===== src/rtl/anton_neopixel_sequencer_pkg.sv =====
// Shared types and defaults for the NeoPixel timing sequencer.
// Imported by the sequencer top and its reset timer.
package anton_neopixel_sequencer_pkg;

  localparam int unsigned BUFFER_END_DEFAULT  = 255;
  localparam int unsigned RESET_DELAY_DEFAULT = 400;

  typedef enum logic {
    ST_RESET    = 1'b0,
    ST_TRANSMIT = 1'b1
  } seq_state_e;

  localparam logic [2:0] SLOT_LAST = 3'd7;
  localparam logic [4:0] BIT_LAST  = 5'd23;

endpackage


===== src/rtl/anton_reset_timer.sv =====
// Saturating latch-period counter: counts 0..RESET_DELAY-1 and holds.
// done is high while the counter sits at its saturated value.
module anton_reset_timer
  import anton_neopixel_sequencer_pkg::*;
#(
  parameter int unsigned RESET_DELAY = RESET_DELAY_DEFAULT
) (
  input  logic clk7mhz,
  input  logic rstn,
  input  logic clear,
  output logic done
);

  localparam int unsigned CW =
    (RESET_DELAY > 1) ? $clog2(RESET_DELAY) : 1;
  localparam logic [CW-1:0] CNT_MAX = CW'(RESET_DELAY - 1);
  localparam logic [CW-1:0] CNT_ONE = CW'(1);

  logic [CW-1:0] cnt_q;
  logic [CW-1:0] cnt_d;

  always_comb begin
    cnt_d = cnt_q;
    if (clear) begin
      cnt_d = '0;
    end else if (cnt_q != CNT_MAX) begin
      cnt_d = cnt_q + CNT_ONE;
    end
  end

  always_ff @(posedge clk7mhz or negedge rstn) begin
    if (!rstn) begin
      cnt_q <= '0;
    end else begin
      cnt_q <= cnt_d;
    end
  end

  assign done = (cnt_q == CNT_MAX);

endmodule


===== src/rtl/anton_neopixel_sequencer.sv =====
// Walks pixel/bit/slot indices for the NeoPixel serialiser and
// times the latch (RESET) gap between frames.
module anton_neopixel_sequencer
  import anton_neopixel_sequencer_pkg::*;
#(
  parameter int unsigned  BUFFER_END  = BUFFER_END_DEFAULT,
  parameter int unsigned  RESET_DELAY = RESET_DELAY_DEFAULT,
  localparam int unsigned BUFFER_BITS = $clog2(BUFFER_END + 1)
) (
  input  logic                   clk7mhz,
  input  logic                   rstn,
  input  logic                   regCtrlRun,
  input  logic                   regCtrlLoop,
  input  logic                   regCtrlInit,
  input  logic                   regCtrl32bit,
  input  logic [BUFFER_BITS-1:0] regMax,
  output logic                   state,
  output logic [BUFFER_BITS-1:0] pixelIndex,
  output logic [4:0]             pixelBitIndex,
  output logic [2:0]             bitPatternIndex,
  output logic                   frameDone,
  output logic                   busy
);

  localparam int unsigned BB = BUFFER_BITS;
  localparam logic [BB:0] END_EXT  = (BB+1)'(BUFFER_END);
  localparam logic [BB:0] PIX_ONE  = (BB+1)'(1);
  localparam logic [BB:0] PIX_FOUR = (BB+1)'(4);

  seq_state_e    state_q;
  seq_state_e    state_d;
  logic [BB-1:0] pix_q;
  logic [BB-1:0] pix_d;
  logic [4:0]    bit_q;
  logic [4:0]    bit_d;
  logic [2:0]    slot_q;
  logic [2:0]    slot_d;
  logic [BB-1:0] max_q;
  logic [BB-1:0] max_d;
  logic          wide_q;
  logic          wide_d;
  logic          pending_q;
  logic          pending_d;
  logic          busy_q;
  logic          busy_d;
  logic          frame_done_q;
  logic          frame_done_d;

  logic          timer_clear;
  logic          timer_done;
  logic          in_tx;
  logic          last_slot;
  logic          last_bit;
  logic          last_pix;
  logic          pix_ovf;
  logic          start;
  logic          frame_end;
  logic          tx_step;
  logic [BB:0]   pix_next;
  logic [BB-1:0] max_clamped;

  always_comb begin
    in_tx     = (state_q == ST_TRANSMIT);
    last_slot = (slot_q == SLOT_LAST);
    last_bit  = (bit_q == BIT_LAST);

    if (wide_q) begin
      pix_next = {1'b0, pix_q[BB-1:2], 2'b00} + PIX_FOUR;
    end else begin
      pix_next = {1'b0, pix_q} + PIX_ONE;
    end
    // A step past the buffer end ends the frame instead of wrapping.
    pix_ovf = (pix_next > END_EXT);

    if (wide_q) begin
      last_pix = (pix_q[BB-1:2] == max_q[BB-1:2]);
    end else begin
      last_pix = (pix_q == max_q);
    end

    if ({1'b0, regMax} > END_EXT) begin
      max_clamped = END_EXT[BB-1:0];
    end else begin
      max_clamped = regMax;
    end

    start = regCtrlRun && !in_tx && timer_done &&
            (regCtrlLoop || pending_q);
    frame_end = regCtrlRun && in_tx && last_slot &&
                last_bit && (last_pix || pix_ovf);
    tx_step = regCtrlRun && in_tx && !frame_end;

    timer_clear = !regCtrlRun || start || in_tx;
  end

  always_comb begin
    state_d      = state_q;
    pix_d        = pix_q;
    bit_d        = bit_q;
    slot_d       = slot_q;
    max_d        = max_q;
    wide_d       = wide_q;
    pending_d    = pending_q | regCtrlInit;
    busy_d       = busy_q;
    frame_done_d = 1'b0;

    unique case (1'b1)
      !regCtrlRun: begin
        state_d   = ST_RESET;
        pix_d     = '0;
        bit_d     = '0;
        slot_d    = '0;
        pending_d = 1'b0;
        busy_d    = 1'b0;
      end
      start: begin
        state_d   = ST_TRANSMIT;
        pix_d     = '0;
        bit_d     = '0;
        slot_d    = '0;
        wide_d    = regCtrl32bit;
        max_d     = max_clamped;
        pending_d = regCtrlInit;
        busy_d    = 1'b1;
      end
      frame_end: begin
        state_d      = ST_RESET;
        pix_d        = '0;
        bit_d        = '0;
        slot_d       = '0;
        busy_d       = 1'b1;
        frame_done_d = 1'b1;
      end
      tx_step: begin
        slot_d = slot_q + 3'd1;
        busy_d = 1'b1;
        if (last_slot) begin
          bit_d = last_bit ? 5'd0 : bit_q + 5'd1;
          if (last_bit) begin
            pix_d = pix_next[BB-1:0];
          end
        end
      end
      default: begin
        // Idle in RESET: busy ends with the latch period.
        busy_d = busy_q & ~timer_done;
      end
    endcase
  end

  always_ff @(posedge clk7mhz or negedge rstn) begin
    if (!rstn) begin
      state_q      <= ST_RESET;
      pix_q        <= '0;
      bit_q        <= '0;
      slot_q       <= '0;
      max_q        <= '0;
      wide_q       <= 1'b0;
      pending_q    <= 1'b0;
      busy_q       <= 1'b0;
      frame_done_q <= 1'b0;
    end else begin
      state_q      <= state_d;
      pix_q        <= pix_d;
      bit_q        <= bit_d;
      slot_q       <= slot_d;
      max_q        <= max_d;
      wide_q       <= wide_d;
      pending_q    <= pending_d;
      busy_q       <= busy_d;
      frame_done_q <= frame_done_d;
    end
  end

  anton_reset_timer #(
    .RESET_DELAY(RESET_DELAY)
  ) u_reset_timer (
    .clk7mhz(clk7mhz),
    .rstn   (rstn),
    .clear  (timer_clear),
    .done   (timer_done)
  );

  assign state           = state_q;
  assign pixelIndex      = pix_q;
  assign pixelBitIndex   = bit_q;
  assign bitPatternIndex = slot_q;
  assign frameDone       = frame_done_q;
  assign busy            = busy_q;

endmodule

===== config.mk =====
export PLATFORM = asap7
export DESIGN_NAME = anton_neopixel_sequencer
export DESIGN_NICKNAME = d
export VERILOG_FILES = /design/src/rtl/anton_neopixel_sequencer_pkg.sv /design/src/rtl/anton_reset_timer.sv /design/src/rtl/anton_neopixel_sequencer.sv
export SDC_FILE = /design/constraint.sdc
export NUM_CORES = 1
export LEC_CHECK = 0
export BUFFER_PORTS_ARGS = -buffer_cell BUFx2_ASAP7_75t_R
export CAP_MARGIN = 20
export CORE_UTILIZATION = 60
export CORNER = BC
export DETAILED_ROUTE_END_ITERATION = 8
export GPL_TIMING_DRIVEN = 0
export MAX_ROUTING_LAYER = M5
export PLACE_DENSITY = 0.88
export SLEW_MARGIN = 0
export SYNTH_ARGS = -nofsm -noshare
export SYNTH_HDL_FRONTEND = slang
export SYNTH_SLANG_ARGS = --single-unit
export TNS_END_PERCENT = 20

===== constraint.sdc =====
# times in ps, capacitances in fF
create_clock -name clk7mhz -period 550 [get_ports clk7mhz]
set_input_delay 55 -clock clk7mhz [delete_from_list [all_inputs] [get_ports clk7mhz]]
set_output_delay 55 -clock clk7mhz [all_outputs]
set_load 0.5 [all_outputs]

==> results.ini, run 1 <==
[run_status]
status = finished, final reports clean

[synth]
synth_area_leaders = DFFASRHQNx1 (46%), NAND2x1 (6.8%), OA21x2 (6.2%)
syn_avg_cell_area_um2 = 0.1480
yosysTopAreaCellShare = 0.4634
synthCells = 210
ys_ff_latch = 38
synth-compound-area-share = 0.1806
yosys.area_share.xor_xnor = 0.05675
seq_area_frac_synth = 0.4634
synth_fa_ha_area_frac = 0
postSynth.asyncResetShare = 1.000
synthesis.area_um2 = 31.09
yosys_warnings = 1
ys_types = 30
synth_simple_gate_area_frac = 0.2280
synth_comb_area_leader = simple AND/OR/NAND/NOR gates
synth_largest_area_cell = DFFASRHQNx1
synthFlopType = DFFASRHQNx1

[pwr]
irDropWorstVdd_uv = 1297
p_seq_frac = 0.475
intPower_w = 0.0001006
p_comb_frac = 0.139
power.share.clock = 0.387
power.density_nw_per_um2 = 4047
swShare = 0.3309
switching_power_w = 0.00004977
leakagePower_nw = 19.48

[clock_network]
cts_max_path_buffers = 2
post_cts.repair.setup_buffers = 0
path_clk_slew_ps = 26
cts_tree = built
htreeDepth = 2
cts_made_buffers = 5
worstSkewPairLatency_ps = 40
root_buffer = BUFx2
cts.sinks = 38
cts_resized = 0
postCtsHoldBufs = 0

[floorplanning]
core_area_um2 = 50.04
die_area_um2 = 84.58
fp.dieH_um = 9.197
initial_utilization = 0.6212
die_w_um = 9.197
pin_count = 33
num_rows = 26

[drt]
wirelength_um = 539
detail-route-antenna-nets = 0
route.detailed.drc = 0
vias_per_cell = 6.317
routedWlPerCell_um = 1.595
vias = 2135
m3_length_um = 273
first_pass_iters = 4
wl_m2_um = 212
m4_length_um = 41
drt_iter0_drc = 53

[placed_design]
dp_hpwl_um = 404.2
numPortBuffers = 31
gp_congestion = 0.5510

[layout]
fillCellCount = 273
final_common_cell = BUFx2
fin_util = 0.7427
final_cell_mix = BUFx2 (39), DFFASRHQNx1 (38), TIEHIx1 (38)
syn_to_final_growth_pct = 19.56
layout-drive-gt1-share = 0.3566
finalNetCount = 299
diodes = 0

[sta]
hold_viol = 0
rsz0062_at_grt = no
fin_crit_sh = 0.3992
period_minus_slack_ps = 219.5
setup_viol = 0
tightest_slew_ps = 128.0
skew_ps = 4.512
slew_violations = 0
relSlewSlack = 0.6002
whs_ps = 27.20
fin_setup_tns_ps = 0
clock.fmax_mhz = 4555

[worst_setup_path]
arrival_ps = 245
r2r_slack_ps = 330
rr_worst_depth = 8
start_kind = flip-flop
critical_path_class = flip-flop to flip-flop
end_kind = flip-flop
worst-endpoint-required_ps = 576
crit_fanout = 10

[grt]
grt_use_total = 0.1076
grt_pass1_vias = 2028
grt.overflow.total = 0
grt_start_max_net_pins = 39
grt_pass1_wl_um = 920

[job]
cap_viol_max_count = 0

[hold_path]
worstHoldPathType = primary input to flip-flop
min_path_cells = 2

final cells by class:
type	count	area [um2]	share of cell area
clock buffer	6	0.5395	0.01452
clock inverter	2	0.1458	0.003923
inverter	26	1.166	0.03138
sequential	38	14.41	0.3876
buffer	8	1.006	0.02707
tie	38	1.662	0.04472
timing repair buffer	31	2.260	0.06081
multi-input combinational	137	14.46	0.3892
tap	52	1.516	0.04080
cells in the mapped netlist (all sizes together), types with 5 or more instances:
master     count
AND2           5
AND3          16
AO21          13
BUF            8
DFFASRHQN     38
INV           26
NAND2         24
OA21          19
OA211          5
OAI21          5
OR2            6
OR4           10
XOR2           8
worst max-delay path: stages (launching register included):
cell,delay (ps)
DFFASRHQNx1,53
OR4x1,32
BUFx6f,16
AOI211x1,16
AO21x1,19
BUFx6f,16
BUFx12f,16
AO21x1,13
AND3x2,20
metal layers:
metal / vias up / global-route usage / part of all wire
M6: 0 / - / 0
M7: - / - / 0
M1: 819 / - / -
M2: 1157 / 0.2021 / 0.39
M5: 0 / 0.01937 / 0.022
M3: 138 / 0.1619 / 0.51
M4: 21 / 0.01997 / 0.076
power by group through the flow:
stage,combinational [W],clock [W],sequential (W)
3_3_place_gp,0.0000204,0,0.0000736
3_5_place_dp,0.0000207,0,0.0000736
2_1_floorplan,0.0000148,0,0.0000732
5_1_grt,0.0000219,0.0000614,0.0000715
4_1_cts,0.0000208,0.0000586,0.0000714
6_report,0.0000208,0.0000582,0.0000714
sequential cells by signal, indices dropped and copies added (netlist names):
register             cells
wide_q                   1
pending_q                1
max_q                    8
state                    1
pixelIndex               8
bitPatternIndex          3
u_reset_timer.cnt_q      9
busy                     1
frameDone                1
pixelBitIndex            5
metrics by stage:
stage	cell area [um2]	total power (W)	worst slack, ps	cells
floorplan	32.70	0.00008798	347.5	247
global placement	36.48	0.00009396	338.6	330
detailed placement	36.48	0.00009433	338.1	330
CTS	37.16	0.0001508	333.7	338
global route	37.16	0.0001548	326.6	338
finish	37.16	0.0001504	330.5	338
cells by family after synthesis:
group / Yosys count
xor gates and xnor gates: 11
AOI/OAI and AO/OA: 50
DFF: 38
buffers and inverters: 34
other: 1
and+or+nand+nor: 76
worst paths after layout:
check                                            start                to
worst max-delay path            u_reset_timer.cnt_q[2]     pixelIndex[4]
worst min-delay path                         regMax[6]          max_q[6]
worst max register to register  u_reset_timer.cnt_q[2]     pixelIndex[4]
worst min register to register                max_q[7]          max_q[7]
max in group asynchronous                         rstn          max_q[3]
min in group asynchronous                         rstn  pixelBitIndex[3]
Note: power is estimated with default switching activity, not from simulation.
==> run 2: changes to the inputs <==
ABC_AREA = 1   (was not set)
CORE_UTILIZATION = 58   (was 60)
PLACE_DENSITY = 0.85   (was 0.88)
clock period = 220 ps   (was 550 ps; I/O delays follow)
==> results.ini, run 2 <==
[run_status]
status = finished, final reports clean

[sta]
period_minus_slack_ps = 211.0  ; -8.506 ps
clock.fmax_mhz = 4739  ; +4.0%
setup_viol = 0  ; unchanged
hold_viol = 0  ; unchanged
setup_ws_ps = 8.964  ; -321.5 ps
tightest_slew_ps = 126.8  ; -1.120 ps
skew_ps = 3.784  ; -0.7275 ps
rsz0062_at_grt = no
fin_setup_tns_ps = 0  ; unchanged
fin_crit_sh = 0.9593  ; +0.5601
relSlewSlack = 0.6037  ; +0.003501
slew_violations = 0  ; unchanged

[layout]
finalNetCount = 339  ; +13%
final_common_cell = BUFx2
layout-drive-gt1-share = 0.3129  ; -0.04376
final_cell_mix = BUFx2 (49), DFFASRHQNx1 (38), TIEHIx1 (38)
fin_util = 0.7410  ; -0.001705
syn_to_final_growth_pct = 24.20
largest-register = u_reset_timer.cnt_q
final_area_um2 = 39.96  ; +7.5%
diodes = 0  ; unchanged
largest_reg_flops = 9  ; unchanged

[synth]
synthCells = 231  ; +10%
synth_largest_area_cell = DFFASRHQNx1
syn_avg_cell_area_um2 = 0.1393  ; -5.9%
postSynth.asyncResetShare = 1.000  ; unchanged
synth_comb_area_leader = simple AND/OR/NAND/NOR gates
synth_fa_ha_area_frac = 0  ; unchanged
synthFlopType = DFFASRHQNx1
synth_simple_gate_area_frac = 0.2778  ; +0.04980
synth_area_leaders = DFFASRHQNx1 (45%), NOR2x1 (8.4%), NAND2x1 (7.6%)
seq_area_frac_synth = 0.4477  ; -0.01575
yosys.area_share.xor_xnor = 0.04984  ; -0.006913
yosysMostFrequentCell = DFFASRHQNx1
ys_types = 26  ; -13%
ys_top_cells_by_count = DFFASRHQNx1 (38), INVx1 (36), NOR2x1 (31), NAND2x1 (28), AO21x1 (15)
yosys_warnings = 1  ; unchanged
synthesis.area_um2 = 32.18  ; +3.5%
yosysTopAreaCellShare = 0.4477  ; -0.01575
ys_ff_latch = 38  ; unchanged
synth-compound-area-share = 0.1554  ; -0.02517

[drt]
wl_m2_um = 195  ; -8.0%
routedWlPerCell_um = 1.366  ; -14%
route.detailed.drc = 0  ; unchanged
vias = 2134  ; -0.047%
m3_length_um = 262  ; -4.0%
m4_length_um = 41  ; unchanged
wirelength_um = 519  ; -3.7%
detail-route-antenna-nets = 0  ; unchanged
first_pass_iters = 2  ; -2
drt_iter0_drc = 41  ; -23%
vias_per_cell = 5.616  ; -11%

[worst_setup_path]
r2r_slack_ps = 9  ; -321 ps
critical_path_class = flip-flop to flip-flop
cp_slowest_cell = DFFASRHQNx1
cp-startpoint = u_reset_timer.cnt_q[1]
worstPathCellList = NOR2x2, AND2x4, INVx3, NOR2x2, AOI21x1, AOI21x1, INVx6, NAND2x1, OAI21x1
max_stage_delay_ps = 52  ; about the same
rr_worst_depth = 9  ; +1
arrival_ps = 236  ; -10 ps
worst-endpoint-required_ps = 245  ; -331 ps
crit_fanout = 10  ; unchanged
regToRegStartpoint = u_reset_timer.cnt_q[1]
end_kind = flip-flop
start_kind = flip-flop

[floorplanning]
num_rows = 27  ; +3.8%
fp.dieH_um = 9.448  ; +2.7%
initial_utilization = 0.5967  ; -0.02456
core_area_um2 = 53.93  ; +7.8%
die_w_um = 9.448  ; +2.7%
die_area_um2 = 89.26  ; +5.5%
pin_count = 33  ; unchanged

[grt]
grt_pass1_vias = 2064  ; +1.8%
grt.overflow.total = 0  ; unchanged
grt_use_total = 0.09996  ; -0.007625
grt_pass1_wl_um = 877  ; -4.7%
grt_start_max_net_pins = 39  ; unchanged

[pwr]
p_comb_frac = 0.170  ; +0.031
intPower_w = 0.0002958  ; +190%
power.density_nw_per_um2 = 10740  ; +170%
leakagePower_nw = 20.49  ; +5.1%
power.share.clock = 0.401  ; +0.014
swShare = 0.3106  ; -0.02032
switching_power_w = 0.0001333  ; +170%
irDropWorstVdd_uv = 4176  ; +220%
p_seq_frac = 0.429  ; -0.046
power_w = 0.0004291  ; +190%

[clock_network]
cts.sinks = 38  ; unchanged
htreeDepth = 2  ; unchanged
path_clk_slew_ps = 24  ; -2 ps
cts_resized = 0  ; unchanged
cts_max_path_buffers = 2  ; unchanged
worstSkewPairLatency_ps = 39  ; about the same
cts_tree = built
cts_made_buffers = 5  ; unchanged
root_buffer = BUFx2

[placed_design]
dp_hpwl_um = 394.3  ; -2.4%
gp_congestion = 0.5538  ; +0.51%
pre_cts_slack_ps = 8.544  ; -329.5 ps
numPortBuffers = 32  ; +3.2%
place_area_um2 = 37.70  ; +3.4%

[hold_path]
worstHoldPathType = primary input to async pin

[job]
cap_viol_max_count = 0  ; unchanged

==> run 2: timing repair <==
item	CTS	global route
setup endpoints to repair	0	12
hold buffers	11	0
endpoints found under the hold margin	10	0
setup buffers	0	7
==> run 2: logic make-up (layout without fill, tap and decap cells) <==
family	after synthesis	count (layout)
buffers and inverters	43	101
DFF	38	38
other	1	38
and+or+nand+nor	93	93
AOI/OAI and AO/OA	46	46
xor gates and xnor gates	10	10
==> run 2: per-stage QoR <==
| stage | hold slack [ps] | instances |
|---|---|---|
| 2_1_floorplan | 5.097 | 268 |
| 3_3_place_gp | 36.70 | 354 |
| 3_5_place_dp | 36.86 | 354 |
| 4_1_cts | 4.255 | 373 |
| 5_1_grt | 2.513 | 380 |
| 6_report | 0.2092 | 380 |
==> run 2: critical path, delay by kind of cell (launching register included) <==
family	cells	cell delay, ps
buffers and inverters	2	25
AO/OA/AOI/OAI	3	56
flip-flops	1	52
AND/OR/NAND/NOR	4	60
==> run 2: final timing paths <==
path                                 endpoint
hold / removal                  pixelIndex[1]
min in group clk7mhz                 max_q[2]
setup / recovery                pixelIndex[6]
max in group asynchronous            max_q[2]
setup reg to reg                pixelIndex[6]
hold reg to reg            bitPatternIndex[2]
==> run 2: power groups by stage <==
stage               Clock (W)  Sequential (W)  Combinational, W
finish               0.000172        0.000184         0.0000729
global route         0.000184        0.000185         0.0000765
floorplan                   0        0.000189         0.0000464
CTS                  0.000174        0.000184         0.0000687
global placement            0        0.000190         0.0000635
detailed placement          0        0.000190         0.0000642
==> run 2: final cells by class <==
class / count / area, um2
tap: 54 / 1.575
inverter: 41 / 1.954
sequential: 38 / 14.41
fill: 300 / 13.97
multi-input combinational: 149 / 15.54
timing repair buffer: 50 / 3.747
tie: 38 / 1.662
buffer: 2 / 0.2333
clock buffer: 8 / 0.8456
==> run 2: layer usage <==
layer | vias up | share of wire | global-route usage
M3 | 86 | 0.50 | 0.1601
M5 | 0 | 0.039 | 0.02030
M7 | - | 0 | -
M2 | 1158 | 0.38 | 0.1663
M1 | 867 | - | -
M4 | 23 | 0.079 | 0.02636
M6 | 0 | 0 | -
==> run 3: changes to the inputs <==
CORE_UTILIZATION = 34   (was 58)
PLACE_DENSITY = 0.58   (was 0.85)
==> results.ini, run 3 (synthesis results as in run 2) <==
[run_status]
status = finished, final reports clean

[layout]
fillCellCount = 528  ; +76%
syn_to_final_growth_pct = 24.56
final_cell_mix = BUFx2 (50), DFFASRHQNx1 (38), TIEHIx1 (38)
largest-register = u_reset_timer.cnt_q
regArea_um2 = 14.41  ; unchanged
diodes = 0  ; unchanged
fin_util = 0.4388  ; -0.3022
layout-drive-gt1-share = 0.3108  ; -0.002114
final_common_cell = BUFx2
finalNetCount = 338  ; -0.29%
multiInputGateArea_um2 = 15.54  ; unchanged
largest_reg_flops = 9  ; unchanged

[sta]
slew_violations = 0  ; unchanged
fin_crit_sh = 0.9511  ; -0.008134
period_minus_slack_ps = 209.2  ; -1.789 ps
clock.fmax_mhz = 4779  ; +0.86%
rsz0062_at_grt = no
relSlewSlack = 0.6023  ; -0.001392
tightest_slew_ps = 127.3  ; +0.4455 ps
setup_viol = 0  ; unchanged
skew_ps = 3.324  ; -0.4603 ps
hold_viol = 0  ; unchanged
fin_setup_tns_ps = 0  ; unchanged

[grt]
grt_start_max_net_pins = 39  ; unchanged
grt_pass1_wl_um = 936  ; +6.7%
grt_pass1_vias = 2077  ; +0.63%
grt.overflow.total = 0  ; unchanged
grt_use_total = 0.06870  ; -0.03126

[floorplanning]
die_area_um2 = 137.5  ; +54%
pin_count = 33  ; unchanged
num_rows = 35  ; +30%
fp.dieH_um = 11.73  ; +24%
die_w_um = 11.73  ; +24%
core_area_um2 = 91.34  ; +69%
initial_utilization = 0.3523  ; -0.2444

[clock_network]
cts_made_buffers = 5  ; unchanged
cts_max_path_buffers = 2  ; unchanged
worstSkewPairLatency_ps = 39  ; about the same
root_buffer = BUFx2
htreeDepth = 2  ; unchanged
cts_tree = built
path_clk_slew_ps = 26  ; +2 ps
cts_resized = 0  ; unchanged
cts.sinks = 38  ; unchanged

[drt]
vias_per_cell = 5.418  ; -3.5%
first_pass_iters = 2  ; unchanged
detail-route-antenna-nets = 0  ; unchanged
routedWlPerCell_um = 1.430  ; +4.7%
wirelength_um = 565  ; +8.9%
vias = 2140  ; +0.28%
drt_iter0_drc = 20  ; -51%
route.detailed.drc = 0  ; unchanged

[worst_setup_path]
end_kind = flip-flop
arrival_ps = 235  ; about the same
r2r_slack_ps = 11  ; +2 ps
reg2reg_to = pixelIndex[1]
crit_fanout = 10  ; unchanged
rr_worst_depth = 9  ; unchanged
worst-endpoint-required_ps = 246  ; about the same
critical_path_class = flip-flop to flip-flop
start_kind = flip-flop
regToRegStartpoint = pixelIndex[4]

[placed_design]
gp_congestion = 0.5378  ; -2.9%
numPortBuffers = 32  ; unchanged
dp_hpwl_um = 427.3  ; +8.4%

[pwr]
irDropWorstVdd_uv = 2441  ; -42%
leakagePower_nw = 20.14  ; -1.7%
power.density_nw_per_um2 = 9700  ; -9.7%

[job]
cap_viol_max_count = 0  ; unchanged

[hold_path]
worstHoldPathType = primary input to async pin

-- run 3: routing by layer --
metal,vias up,routed length (um),track usage
M3,84,277,0.1064
M4,18,35,0.01705
M1,865,-,-
M7,-,0,-
M2,1173,239,0.1204
M5,0,13,0.01278
M6,0,0,-
-- run 3: critical path, stage by stage (launching register included) --
cell         delay (ps)
DFFASRHQNx1          56
NOR2x1               16
NAND2x1              13
NOR2x1               20
NAND3x1              16
OAI21x1              14
AOI21x1              17
BUFx6f               19
NAND2x1              10
OAI21x1               9
-- run 3: area by class of cell --
cell class	instances	area share
plain buffers	2	0.005820
clock buffers	7	0.01273
clock inverters	1	0.001819
inverters	41	0.04875
multi-input cells	149	0.3878
flip-flops and latches	38	0.3594
well taps	70	0.05093
tie cells	38	0.04147
repair buffers	49	0.09131
-- run 3: timing repair --
action / in CTS / in global routing
setup buffers: 0 / 6
hold buffers: 11 / 0
endpoints found under the hold margin: 10 / 0
endpoints found under the setup margin: 0 / 9
-- run 3: power breakdown --
| part | leakage, nW | internal (W) | total, W | switching, W |
|---|---|---|---|---|
| clock network | 0.353 | 0.0000448 | 0.000132 | 0.0000875 |
| registers | 4.14 | 0.000177 | 0.000184 | 0.00000664 |
| logic | 15.6 | 0.0000313 | 0.0000728 | 0.0000415 |
-- run 3: worst max path at each step --
stage                                start            endpoint  slack [ps]  cells past startpoint
floorplan           u_reset_timer.cnt_q[0]  bitPatternIndex[1]          22                      9
global placement    u_reset_timer.cnt_q[0]       pixelIndex[2]          10                      9
detailed placement  u_reset_timer.cnt_q[0]       pixelIndex[2]           9                      9
CTS                 u_reset_timer.cnt_q[0]       pixelIndex[2]           4                      9
global route                 pixelIndex[4]       pixelIndex[1]        0.06                      9
finish                       pixelIndex[4]       pixelIndex[1]          11                      9
-- run 3: per-stage QoR --
step / area, um2 / power (W) / setup slack (ps) / cells / hold WS (ps)
after detailed placement: 38.17 / 0.0002546 / 8.742 / 370 / 36.92
after CTS: 39.56 / 0.0003913 / 4.440 / 389 / 3.337
final: 40.08 / 0.0003888 / 10.75 / 395 / 3.219
after global routing: 40.08 / 0.0004045 / 0.05984 / 395 / 1.990
after floorplan: 33.80 / 0.0002350 / 22.35 / 268 / 5.097
after global placement: 38.17 / 0.0002543 / 9.819 / 370 / 36.74
